File: src/rtl/uart_pkg.sv
// ============================================================================
// Module      : uart_pkg
// Description : Shared types and constants for the UART transmit arbiter.
// Revision    : 1.0 - initial release
// ============================================================================
`default_nettype none

package uart_pkg;

  localparam int UART_DATA_W = 8;

  typedef enum logic [2:0] {
    IDLE      = 3'd0,
    START     = 3'd1,
    WAIT_LOW  = 3'd2,
    WAIT_HIGH = 3'd3,
    GAP       = 3'd4
  } tx_arb_state_t;

  function automatic int max_int(input int a, input int b);
    return (a > b) ? a : b;
  endfunction

endpackage

`default_nettype wire

File: src/rtl/uart_tx_arbiter_rr.sv
// ============================================================================
// Module      : rr_arbiter
// Description : Combinational round-robin arbiter; the requester after ptr
//               has highest priority, wrapping modulo N.
// Revision    : 1.0 - initial release
// ============================================================================
`default_nettype none

module rr_arbiter #(
  parameter int N = 4
) (
  input  logic [N-1:0]         req,
  input  logic [$clog2(N)-1:0] ptr,
  output logic [N-1:0]         gnt,
  output logic [$clog2(N)-1:0] gnt_idx,
  output logic                 any
);

  localparam int c_IW = $clog2(N);

  logic [2*N-1:0]  w_dbl;
  logic [2*N-1:0]  w_masked;
  logic [c_IW-1:0] w_idx;

  assign w_dbl = {req, req};

  // Clearing bits 0..ptr of the doubled vector leaves ptr+1.. and the wrapped
  // copy, so the lowest surviving bit is the next requester in rotation.
  always_comb begin
    w_masked = w_dbl;
    for (int j = 0; j < 2 * N; j++) begin
      if (j <= int'(ptr)) begin
        w_masked[j] = 1'b0;
      end
    end
  end

  always_comb begin
    w_idx = '0;
    for (int j = 2 * N - 1; j >= 0; j--) begin
      if (w_masked[j]) begin
        w_idx = (j >= N) ? c_IW'(j - N) : c_IW'(j);
      end
    end
  end

  always_comb begin
    gnt = '0;
    for (int i = 0; i < N; i++) begin
      gnt[i] = any && (w_idx == c_IW'(i));
    end
  end

  assign any     = |req;
  assign gnt_idx = w_idx;

endmodule

`default_nettype wire

File: src/rtl/uart_tx_arbiter.sv
// ============================================================================
// Module      : uart_tx_arbiter
// Description : Round-robin sharing of one UART transmitter between NUM_REQ
//               byte sources, with start handshake, timeout and frame gap.
// Revision    : 1.0 - initial release
// ============================================================================
`default_nettype none

module uart_tx_arbiter
  import uart_pkg::*;
#(
  parameter int NUM_REQ       = 4,
  parameter int START_TIMEOUT = 16,
  parameter int GAP_CYCLES    = 0
) (
  input  logic                           clk_10ns,
  input  logic                           uart_reset,
  input  logic [NUM_REQ-1:0]             req_valid,
  input  logic [UART_DATA_W*NUM_REQ-1:0] req_data,
  output logic [NUM_REQ-1:0]             req_ack,
  input  logic                           uart_tx_ready,
  output logic                           uart_tx_start,
  output logic [UART_DATA_W-1:0]         uart_transmit_data,
  output logic                           busy,
  output logic [$clog2(NUM_REQ)-1:0]     grant_id,
  output logic                           timeout_err
);

  localparam int c_ID_W  = $clog2(NUM_REQ);
  localparam int c_TMR_W = $clog2(max_int(START_TIMEOUT, GAP_CYCLES) + 1);
  localparam logic [c_TMR_W-1:0] c_TO_LAST  = c_TMR_W'(START_TIMEOUT - 1);
  localparam logic [c_TMR_W-1:0] c_GAP_LAST = c_TMR_W'(max_int(GAP_CYCLES, 1) - 1);
  localparam logic [c_TMR_W-1:0] c_TMR_ONE  = c_TMR_W'(1);

  tx_arb_state_t          r_state;
  tx_arb_state_t          w_state_next;
  logic [c_TMR_W-1:0]     r_timer;
  logic [c_TMR_W-1:0]     w_timer_next;
  logic [c_ID_W-1:0]      r_rr_ptr;
  logic [c_ID_W-1:0]      r_grant_id;
  logic [UART_DATA_W-1:0] r_tx_data;
  logic                   r_timeout;
  logic [NUM_REQ-1:0]     w_gnt;
  logic [c_ID_W-1:0]      w_gnt_idx;
  logic                   w_any;
  logic                   w_grant;
  logic                   w_timeout;
  logic [UART_DATA_W-1:0] w_req_bytes [NUM_REQ];

  for (genvar i = 0; i < NUM_REQ; i++) begin : g_unpack
    assign w_req_bytes[i] = req_data[i*UART_DATA_W +: UART_DATA_W];
  end

  rr_arbiter #(
    .N (NUM_REQ)
  ) u_rr (
    .req     (req_valid),
    .ptr     (r_rr_ptr),
    .gnt     (w_gnt),
    .gnt_idx (w_gnt_idx),
    .any     (w_any)
  );

  always_ff @(posedge clk_10ns or posedge uart_reset) begin
    if (uart_reset) begin
      r_state <= IDLE;
      r_timer <= '0;
    end else begin
      r_state <= w_state_next;
      r_timer <= w_timer_next;
    end
  end

  always_comb begin
    w_state_next = r_state;
    w_timer_next = r_timer;
    w_grant      = 1'b0;
    w_timeout    = 1'b0;
    case (r_state)
      IDLE: begin
        // Reset gating keeps the ack low while the block is held in reset.
        if (uart_tx_ready && w_any && !uart_reset) begin
          w_grant      = 1'b1;
          w_state_next = START;
        end
      end
      START: begin
        w_timer_next = '0;
        w_state_next = WAIT_LOW;
      end
      WAIT_LOW: begin
        if (!uart_tx_ready) begin
          w_state_next = WAIT_HIGH;
        end else if (r_timer == c_TO_LAST) begin
          w_timeout    = 1'b1;
          w_state_next = IDLE;
        end else begin
          w_timer_next = r_timer + c_TMR_ONE;
        end
      end
      WAIT_HIGH: begin
        if (uart_tx_ready) begin
          w_timer_next = '0;
          w_state_next = (GAP_CYCLES > 0) ? GAP : IDLE;
        end
      end
      GAP: begin
        if (r_timer == c_GAP_LAST) begin
          w_state_next = IDLE;
        end else begin
          w_timer_next = r_timer + c_TMR_ONE;
        end
      end
      default: begin
        w_state_next = IDLE;
      end
    endcase
  end

  always_ff @(posedge clk_10ns or posedge uart_reset) begin
    if (uart_reset) begin
      r_rr_ptr   <= c_ID_W'(NUM_REQ - 1);
      r_grant_id <= '0;
      r_tx_data  <= '0;
      r_timeout  <= 1'b0;
    end else begin
      r_timeout <= w_timeout;
      if (w_grant) begin
        r_rr_ptr   <= w_gnt_idx;
        r_grant_id <= w_gnt_idx;
        r_tx_data  <= w_req_bytes[w_gnt_idx];
      end
    end
  end

  assign req_ack            = w_grant ? w_gnt : '0;
  assign uart_tx_start      = (r_state == START);
  assign busy               = (r_state != IDLE);
  assign grant_id           = r_grant_id;
  assign uart_transmit_data = r_tx_data;
  assign timeout_err        = r_timeout;

endmodule

`default_nettype wire

File: config.mk
export PLATFORM = ihp-sg13g2
export DESIGN_NAME = uart_tx_arbiter
export DESIGN_NICKNAME = d
export VERILOG_FILES = /design/src/rtl/uart_pkg.sv /design/src/rtl/uart_tx_arbiter_rr.sv /design/src/rtl/uart_tx_arbiter.sv
export SDC_FILE = /design/constraint.sdc
export NUM_CORES = 1
export LEC_CHECK = 0
export ABC_AREA = 1
export BUFFER_PORTS_ARGS = -buffer_cell sg13g2_buf_2
export CAP_MARGIN = 25
export CORE_MARGIN = 20
export CORE_UTILIZATION = 54
export CTS_BUF_LIST = sg13g2_buf_8 sg13g2_buf_16
export CTS_CLUSTER_DIAMETER = 100
export DETAILED_ROUTE_END_ITERATION = 6
export GPL_ROUTABILITY_DRIVEN = 0
export PLACE_DENSITY_LB_ADDON = 0.3
export SETUP_SLACK_MARGIN = 0.15
export SLEW_MARGIN = 0
export SYNTH_ARGS = -nofsm -noshare
export SYNTH_HDL_FRONTEND = slang
export SYNTH_SLANG_ARGS = --single-unit
File: constraint.sdc
create_clock -name clk_10ns -period 1.9 [get_ports clk_10ns]
set_input_delay 0.285 -clock clk_10ns [delete_from_list [all_inputs] [get_ports clk_10ns]]
set_output_delay 0.285 -clock clk_10ns [all_outputs]
set_load 0.01 [all_outputs]
=== Yosys cells after proc, flatten, opt, wreduce, memory -nomap -nowiden ===
Cells that the tools add are included.

* Word-level logic and storage cells: 72
* Bits of input ports: 39
* Flip-flop bits (word level): 21
* Output and inout bits: 17

* Reductions and logical operators: 15
* Bitwise logic cells: 1
* Magnitude comparators: 4
* Multiplexer cells: 30
* $add $sub $neg: 1
* Equal/unequal tests: 15

{| class="wikitable"
|+ Operator list
! cell !! number
|-
| 2-to-1 mux 5 bit || 4
|-
| one-hot mux 5 bit (4 select lines) || 1
|-
| binary-select mux 8 bit (select 2 bit) || 1
|-
| 2-to-1 mux 8 bit || 2
|-
| 2-to-1 mux 3 bit || 5
|-
| one-hot mux 3 bit (5 select lines) || 1
|-
| 2-to-1 mux 2 bit || 7
|-
| != test 2 bit, second input constant || 6
|-
| 2-to-1 mux 1 bit || 8
|-
| equality test 3 x 2 -> 1 bit, second input constant || 2
|-
| logical AND 1 bit || 6
|-
| adder 5 x 1 -> 5 bit, second input constant || 1
|-
| equality test 5 x 4 -> 1 bit, second input constant || 1
|-
| zero test 5 bit || 1
|-
| AND reduction 5 bit || 1
|-
| equality test 2 bit, second input constant || 2
|-
| <= comparator 2 bit, first input constant || 2
|-
| 2-to-1 mux 4 bit || 1
|-
| AND reduction 4 bit || 1
|-
| nonzero test 4 bit || 1
|-
| OR reduction 4 bit || 1
|-
| equality test 3 x 1 -> 1 bit, second input constant || 1
|-
| equality test 3 bit, second input constant || 1
|-
| greater-or-equal comparator 3 bit, second input constant || 1
|-
| other kinds (8) || 8
|}

=== Longest topological paths before layout ===
Gate-level depths: netlist (run 1).

* Depth after elaboration: 11
* Mapped depth: 12
* Mapped depth without buffers: 11

=== Modules after synthesis ===
Synthesis (run 1) repeated with hierarchy kept, for this count alone.

* Cell total of the unflattened synthesis: 198
* Area, all modules: 2,493.0 um2

{| class="wikitable"
|+ By module, submodules not included
! module !! sequential area each (um2) !! instances !! area each (um2) !! cells each
|-
| uart_tx_arbiter || 979.8 || 1 || 2,278.9 || 172
|-
| rr_arbiter || 0.0 || 1 || 214.1 || 26
|}

=== Worst setup path after synthesis (run 1) ===
Ideal clock, no wire load.

* Path kind: input to output
* From: input uart_reset
* To: output req_ack[0]
* Stages: 6
* Slack: 0.325 ns
* Data required time: 1.615 ns
* Arrival: 1.290 ns
* Path buffers: 1
* Cell sequence: inv_1 -> nand3_1 -> nor2_2 -> inv_4 -> buf_4 -> nor3_1

* Cells in the longest elaborated chain, start to end: 5

{| class="wikitable"
|+ Ends and longest elaborated chain
! what !! line !! RTL
|-
| start: declaration || uart_tx_arbiter.sv:17 || <nowiki>input logic uart_reset,</nowiki>
|-
| zero test 1 bit (no source line) || -- ||
|-
| logical AND 1 bit || uart_tx_arbiter.sv:82 || <nowiki>if (uart_tx_ready && w_any && !uart_reset) begin</nowiki>
|-
| 2-to-1 mux 1 bit || uart_tx_arbiter.sv:82 ||
|-
| 2-to-1 mux 1 bit || uart_tx_arbiter.sv:79 || <nowiki>case (r_state)</nowiki>
|-
| 2-to-1 mux 4 bit || uart_tx_arbiter.sv:136 || <nowiki>assign req_ack = w_grant ? w_gnt : '0;</nowiki>
|-
| end: declaration || uart_tx_arbiter.sv:20 || <nowiki>output logic [NUM_REQ-1:0] req_ack,</nowiki>
|}

Every way passes these cells.

=== Final worst setup path (run 1) ===
* From: input uart_reset
* To: output req_ack[2]

Same word-level chain as after synthesis.

==> results.yml, run 1 <==
sta:
  post-route-min-period_ns: 1.48
  setup_viol: 0
  drv_fanout: 0
  relSlewSlack: 0.908
  rsz0062_at_grt: "false"
  fmax_mhz: 674
  tns_ns: 0
  slew_viol_final: 0
  tightest_slew_ns: 0.231
  finalClockSkew_ns: 0.00297
  finalHoldViolations: 0
  finalWorstSetupSlack_ns: 0.417
  fin_crit_sh: 0.780
worst_setup_path:
  start_kind: "primary input"
  crit_fanout: 8
  endpoint_kind: "output pin"
  crit_start: "uart_reset"
  r2r_setup_slack_ns: 0.55
  crit_required_ns: 1.62
  r2r_end: "uart_transmit_data[2]"
  crit_arrival_ns: 1.20
  r2r_cells: 12
  reg2reg_from: "r_rr_ptr[1]"
  crit_type: "primary input to output pin"
yosys:
  syn_inst: 180
  yosysMostFrequentCell: "nand3_1"
  syn_nets: 219
  synth_warnings: 1
  ys_ff_latch: 20
  synth.avg_cell_area_um2: 13.2
  yosysTopAreaCellShare: 0.412
  syn-cell-area_mm2: 0.00238
  synthFlopType: "dfrbpq_1"
  ys_top_cells_by_area: "dfrbpq_1 (41%), nand3_1 (13%), nand2_1 (5.8%)"
  yosysUniqueCellTypes: 22
  synthTopCellsByCount: "nand3_1 (35), inv_1 (22), dfrbpq_1 (20)"
  yosysSeqAreaShare: 0.412
  yosysTopAreaCell: "dfrbpq_1"
die:
  tap_cells: 0
  die_y_um: 106
  rows: 16
  coreArea_mm2: 0.00398
  dieWidth_um: 106
  start_util: 0.598
  dieArea_mm2: 0.0113
  io-pin-count: 56
grt:
  grt_start_max_net_pins: 9
  grt_pass1_vias: 1408
  grt_pass1_wl_um: 9270
  antenna_found_initial: 0
  track_usage: 0.0779
  grt_overflow: 0
layout:
  fillers: 185
  syn2layout_area_growth_pct: 26.1
  final_util: 0.754
  finalNetCount: 288
  drive_gt1_frac: 0.308
  n_antenna_cell: 0
cts:
  clock_sinks: 20
  cts_resized: 0
  root_buffer: "buf_8"
  cts_max_level: 2
  cts_setup_buffers: 0
  numCtsBuffers: 5
  cts.clk_slew.worst_paths_ns: 0.02
  cts_tree: "built"
  cts.path.max_buffers: 2
  postCtsHoldBufs: 0
  clock_latency_ns: 0.14
placement:
  dp_hpwl_um: 5000
  port-buffer-count: 55
  dp_slack_ns: 0.375
drt:
  dr_total_vias: 1380
  via_per_inst: 5.59
  wl_per_cell_um: 23.6
  drc: 0
  dr.pass1.iters: 4
  drt_iter0_drc: 119
  ant_nets: 0
  routed_wl_um: 5820
run_status:
  status: "completed"
pwr:
  vdd_ir_drop_max_mv: 4.06
  leakagePower_nw: 79.4
  power.density_mw_per_mm2: 629
min_path:
  hold_end: "r_timer[4]"
  hold_class: "flop to flop"
  hp-start: "r_timer[4]"
  min_path_cells: 2
job:
  max-cap-violations: 0
power by group:
group	internal [mW]	switching, mW	total, mW
clock	0.193	0.105	0.298
combinational	0.295	0.409	0.704
sequential	0.809	0.0741	0.883
total	1.30	0.588	1.89
area by class of cell:
class	count	area, µm²	share of cell area
clock buffer	5	118	0.0393
inverter	26	156	0.0520
multi-input combinational	130	1170	0.389
sequential	20	980	0.327
timing repair buffer	66	579	0.193
worst max-delay path, cell delays in order:
cell	delay [ns]
buf_2	0.06
inv_1	0.13
nand3_1	0.17
nor2_2	0.17
inv_4	0.07
nor2_1	0.09
inv_1	0.07
nor2_1	0.06
buf_2	0.09
sequential cells by signal, summed over array words and instances, names as in the netlist:
signal and cells:
timeout_err 1, r_rr_ptr 2, grant_id 2, r_timer 5, uart_transmit_data 8, r_state 2
stage by stage:
stage	instance area, µm²	hold WS [ns]	total power, mW	std cells
after floorplan	2380	0.255	1.37	180
after global placement	2880	0.268	1.56	242
after detailed placement	2880	0.273	1.59	242
after CTS	3000	0.279	1.90	247
after global routing	3000	0.297	2.01	247
final	3000	0.280	1.89	247
layer usage:
layer	wire [µm]	global-route usage	vias to the layer above	share of wire
Metal1	-	-	741	-
Metal2	3280	0.213	615	0.56
Metal3	2360	0.108	24	0.41
Metal4	177	0.00439	0	0.030
Metal5	0	0	-	0
how the worst max path moves through the flow:
| stage | to | slack, ns | cells past startpoint |
|---|---|---|---|
| after detailed placement | uart_transmit_data[0] | 0.38 | 14 |
| after CTS | req_ack[2] | 0.42 | 9 |
| final | req_ack[2] | 0.42 | 9 |
| after global placement | uart_transmit_data[0] | 0.49 | 14 |
| after floorplan | req_ack[0] | 0.32 | 6 |
| after global routing | req_ack[2] | 0.29 | 9 |
cells by family after synthesis:
group | count (synthesis) | synth area share
flops | 20 | 0.412
buf+inv | 30 | 0.0976
simple gates | 114 | 0.426
compound gates | 16 | 0.0648
placed cells by master, fill, tap and decap left out:
cell	n
nand2b_2	1
o21ai_1	2
and2_1	1
buf_8	5
nor2_1	17
a21oi_2	1
nand2_1	19
a21o_1	1
buf_1	11
nor3_1	6
nor3_2	1
dfrbpq_1	20
nand2_2	3
inv_2	2
nand4_1	8
nand3_1	35
a21oi_1	12
nor2b_1	9
buf_2	55
inv_4	2
inv_1	22
nand2b_1	8
nor2_2	6
Power figures use the tool's default switching activity.
==> run 2, diff against run 1 <==
--- a/config.mk
+++ b/config.mk
@@ -5,11 +5,11 @@
 export SDC_FILE = /design/constraint.sdc
 export NUM_CORES = 1
 export LEC_CHECK = 0
-export ABC_AREA = 1
+export ABC_AREA = 0
 export BUFFER_PORTS_ARGS = -buffer_cell sg13g2_buf_2
 export CAP_MARGIN = 25
 export CORE_MARGIN = 20
-export CORE_UTILIZATION = 54
+export CORE_UTILIZATION = 45
 export CTS_BUF_LIST = sg13g2_buf_8 sg13g2_buf_16
 export CTS_CLUSTER_DIAMETER = 100
 export DETAILED_ROUTE_END_ITERATION = 6
==> constraint.sdc (replaced) <==
create_clock -name clk_10ns -period 1.25 [get_ports clk_10ns]
set_input_delay 0.1875 -clock clk_10ns [delete_from_list [all_inputs] [get_ports clk_10ns]]
set_output_delay 0.1875 -clock clk_10ns [all_outputs]
set_load 0.01 [all_outputs]
==> run 2 against run 1 <==
- via count shrank 1.2%
- sequential cell count is the same
- clock skew shrank 0.0013 ns
- die area grew 8.5%
- wire length shrank 1.2%
- synthesized cell count shrank 20%
- total power grew 45%
- register-to-register slack lost 0.43 ns
- global-route usage shrank 1.2 points
- clock power grew 49%
- sequential share of layout area shrank 0.45 points
- setup slack lost 0.34 ns
==> results.yml, run 2 <==
worst_setup_path:
  crit_fanout: 6
  crit_arrival_ns: 0.98
  r2r_setup_slack_ns: 0.12
  r2r_end: "uart_transmit_data[5]"
  endpoint_kind: "output pin"
  reg2reg_from: "r_rr_ptr[0]"
  start_kind: "flop"
  crit_required_ns: 1.06
  r2r_cells: 7
  crit_type: "flop to output pin"
placement:
  dp_hpwl_um: 4610
  port-buffer-count: 55
  dpl_cell_area_mm2: 0.00273
cts:
  cts_max_level: 2
  cts.path.max_buffers: 2
  cts.clk_slew.worst_paths_ns: 0.03
  cts_tree: "built"
  root_buffer: "buf_8"
  clock_sinks: 20
  numCtsBuffers: 5
  clock_latency_ns: 0.14
die:
  dieArea_mm2: 0.0123
  tap_cells: 0
  start_util: 0.470
  coreArea_mm2: 0.00480
  rows: 18
  io-pin-count: 56
  dieWidth_um: 111
  die_y_um: 111
sta:
  drv_fanout: 0
  tns_ns: 0
  relSlewSlack: 0.911
  rsz0062_at_grt: "true"
  tightest_slew_ns: 0.222
  fin_crit_sh: 0.935
  fmax_mhz: 856
  setup_viol: 0
  post-route-min-period_ns: 1.17
  slew_viol_final: 0
  finalHoldViolations: 0
  finalClockSkew_ns: 0.00170
grt:
  grt_overflow: 0
  grt_pass1_vias: 1392
  grt_pass1_wl_um: 9030
  track_usage: 0.0663
  grt_start_max_net_pins: 9
  antenna_found_initial: 0
yosys:
  yosysSeqAreaShare: 0.435
  yosysUniqueCellTypes: 29
  synth_warnings: 1
  yosysMostFrequentCell: "dfrbpq_1"
  yosysTopAreaCellShare: 0.435
  synth.avg_cell_area_um2: 15.7
  ys_top_cells_by_area: "dfrbpq_1 (43%), a22oi_1 (8.7%), a221oi_1 (8.4%)"
  synthTopCellsByCount: "dfrbpq_1 (20), inv_1 (19), a22oi_1 (18)"
  ys_ff_latch: 20
  synthFlopType: "dfrbpq_1"
  yosysTopAreaCell: "dfrbpq_1"
  syn_nets: 183
  syn_inst: 144
  syn-cell-area_mm2: 0.00226
layout:
  final_cell_area_mm2: 0.00305
  final_common_cell: "buf_2"
  finalNetCount: 269
  final_cell_mix: "buf_2 (59), buf_1 (25), inv_1 (19), dfrbpq_1 (19), a22oi_1 (18)"
  drive_gt1_frac: 0.351
  n_antenna_cell: 0
  syn2layout_area_growth_pct: 35.1
  largest_reg_flops: 8
drt:
  routed_wl_um: 5750
  ant_nets: 0
  via_per_inst: 5.98
  dr_total_vias: 1363
  drc: 0
  drt_iter0_drc: 73
  dr.pass1.iters: 4
  wl_per_cell_um: 25.2
run_status:
  status: "completed"
min_path:
  min_path_cells: 3
  hold_class: "primary input to flop"
  hold_end: "uart_transmit_data[0]"
  hp-start: "req_data[0]"
pwr:
  vdd_ir_drop_max_mv: 11.4
  leakagePower_nw: 128
  power.density_mw_per_mm2: 899
job:
  max-cap-violations: 0
-- run 2: changes by cell type in the layout (fill, tap and decap cells not counted), sizes merged, moves of 5 or more --
cell,before,now
o21ai,2,9
nand2,22,5
nand3,35,2
a22oi,0,18
buf,71,92
a221oi,0,13
nor2,23,7
nand4,8,1
inv,26,19
a21oi,13,8
-- run 2: worst max-delay path, stage by stage, from the launching register on --
cell	delay (ns)
dfrbpq_2	0.21
buf_8	0.09
and2_2	0.09
a221oi_1	0.21
buf_1	0.13
nor3_2	0.03
buf_2	0.09
-- run 2: layout make-up --
class	instances	area [µm²]
repair buffers	87	769
multi-input cells	97	1070
flip-flops and latches	20	982
clock buffers	5	118
fillers	262	1750
inverters	19	103
-- run 2: stage by stage --
| stage | power, mW | util | setup slack, ns | instances | hold WS, ns |
|---|---|---|---|---|---|
| after floorplan | 1.86 | - | 0.171 | 144 | 0.263 |
| after global placement | 2.11 | 0.568 | 0.128 | 205 | 0.276 |
| after detailed placement | 2.15 | 0.568 | 0.0369 | 205 | 0.278 |
| after CTS | 2.69 | 0.621 | 0.118 | 224 | 0.256 |
| after global routing | 2.88 | 0.635 | 0.00894 | 228 | 0.270 |
| final | 2.74 | 0.635 | 0.0814 | 228 | 0.261 |
-- run 2: what timing repair did --
action / CTS / global route
setup buffers: 14 / 4
resized for setup: 9 / 7
pin swaps: 11 / 5
setup endpoints to repair: 6 / 18
hold buffers: 0 / 0
-- run 2: worst max-delay path by stage --
stage | startpoint | to | cells past startpoint
6_report | r_rr_ptr[0] | req_ack[1] | 6
5_1_grt | r_rr_ptr[0] | req_ack[0] | 6
4_1_cts | r_rr_ptr[0] | req_ack[0] | 7
3_5_place_dp | req_valid[1] | uart_transmit_data[5] | 7
3_3_place_gp | req_valid[1] | req_ack[0] | 7
2_1_floorplan | r_state[0] | req_ack[1] | 5
-- run 2: routing by layer --
metal | wire, µm | global-route usage
Metal2 | 3290 | 0.179
Metal5 | 0 | 0
Metal3 | 2350 | 0.0974
Metal4 | 110 | 0
-- run 2: where the power goes --
part | internal, mW | switching, mW
combinational | 0.466 | 0.478
clock | 0.294 | 0.151
sequential | 1.21 | 0.141
-- run 2: kinds of logic (layout without fill, tap and decap cells) --
family | count (synthesis) | in the layout | synth area share
mux | 1 | 1 | 0.00805
simple gates | 45 | 45 | 0.196
compound gates | 51 | 51 | 0.258
buf+inv | 27 | 111 | 0.104
flops | 20 | 20 | 0.435
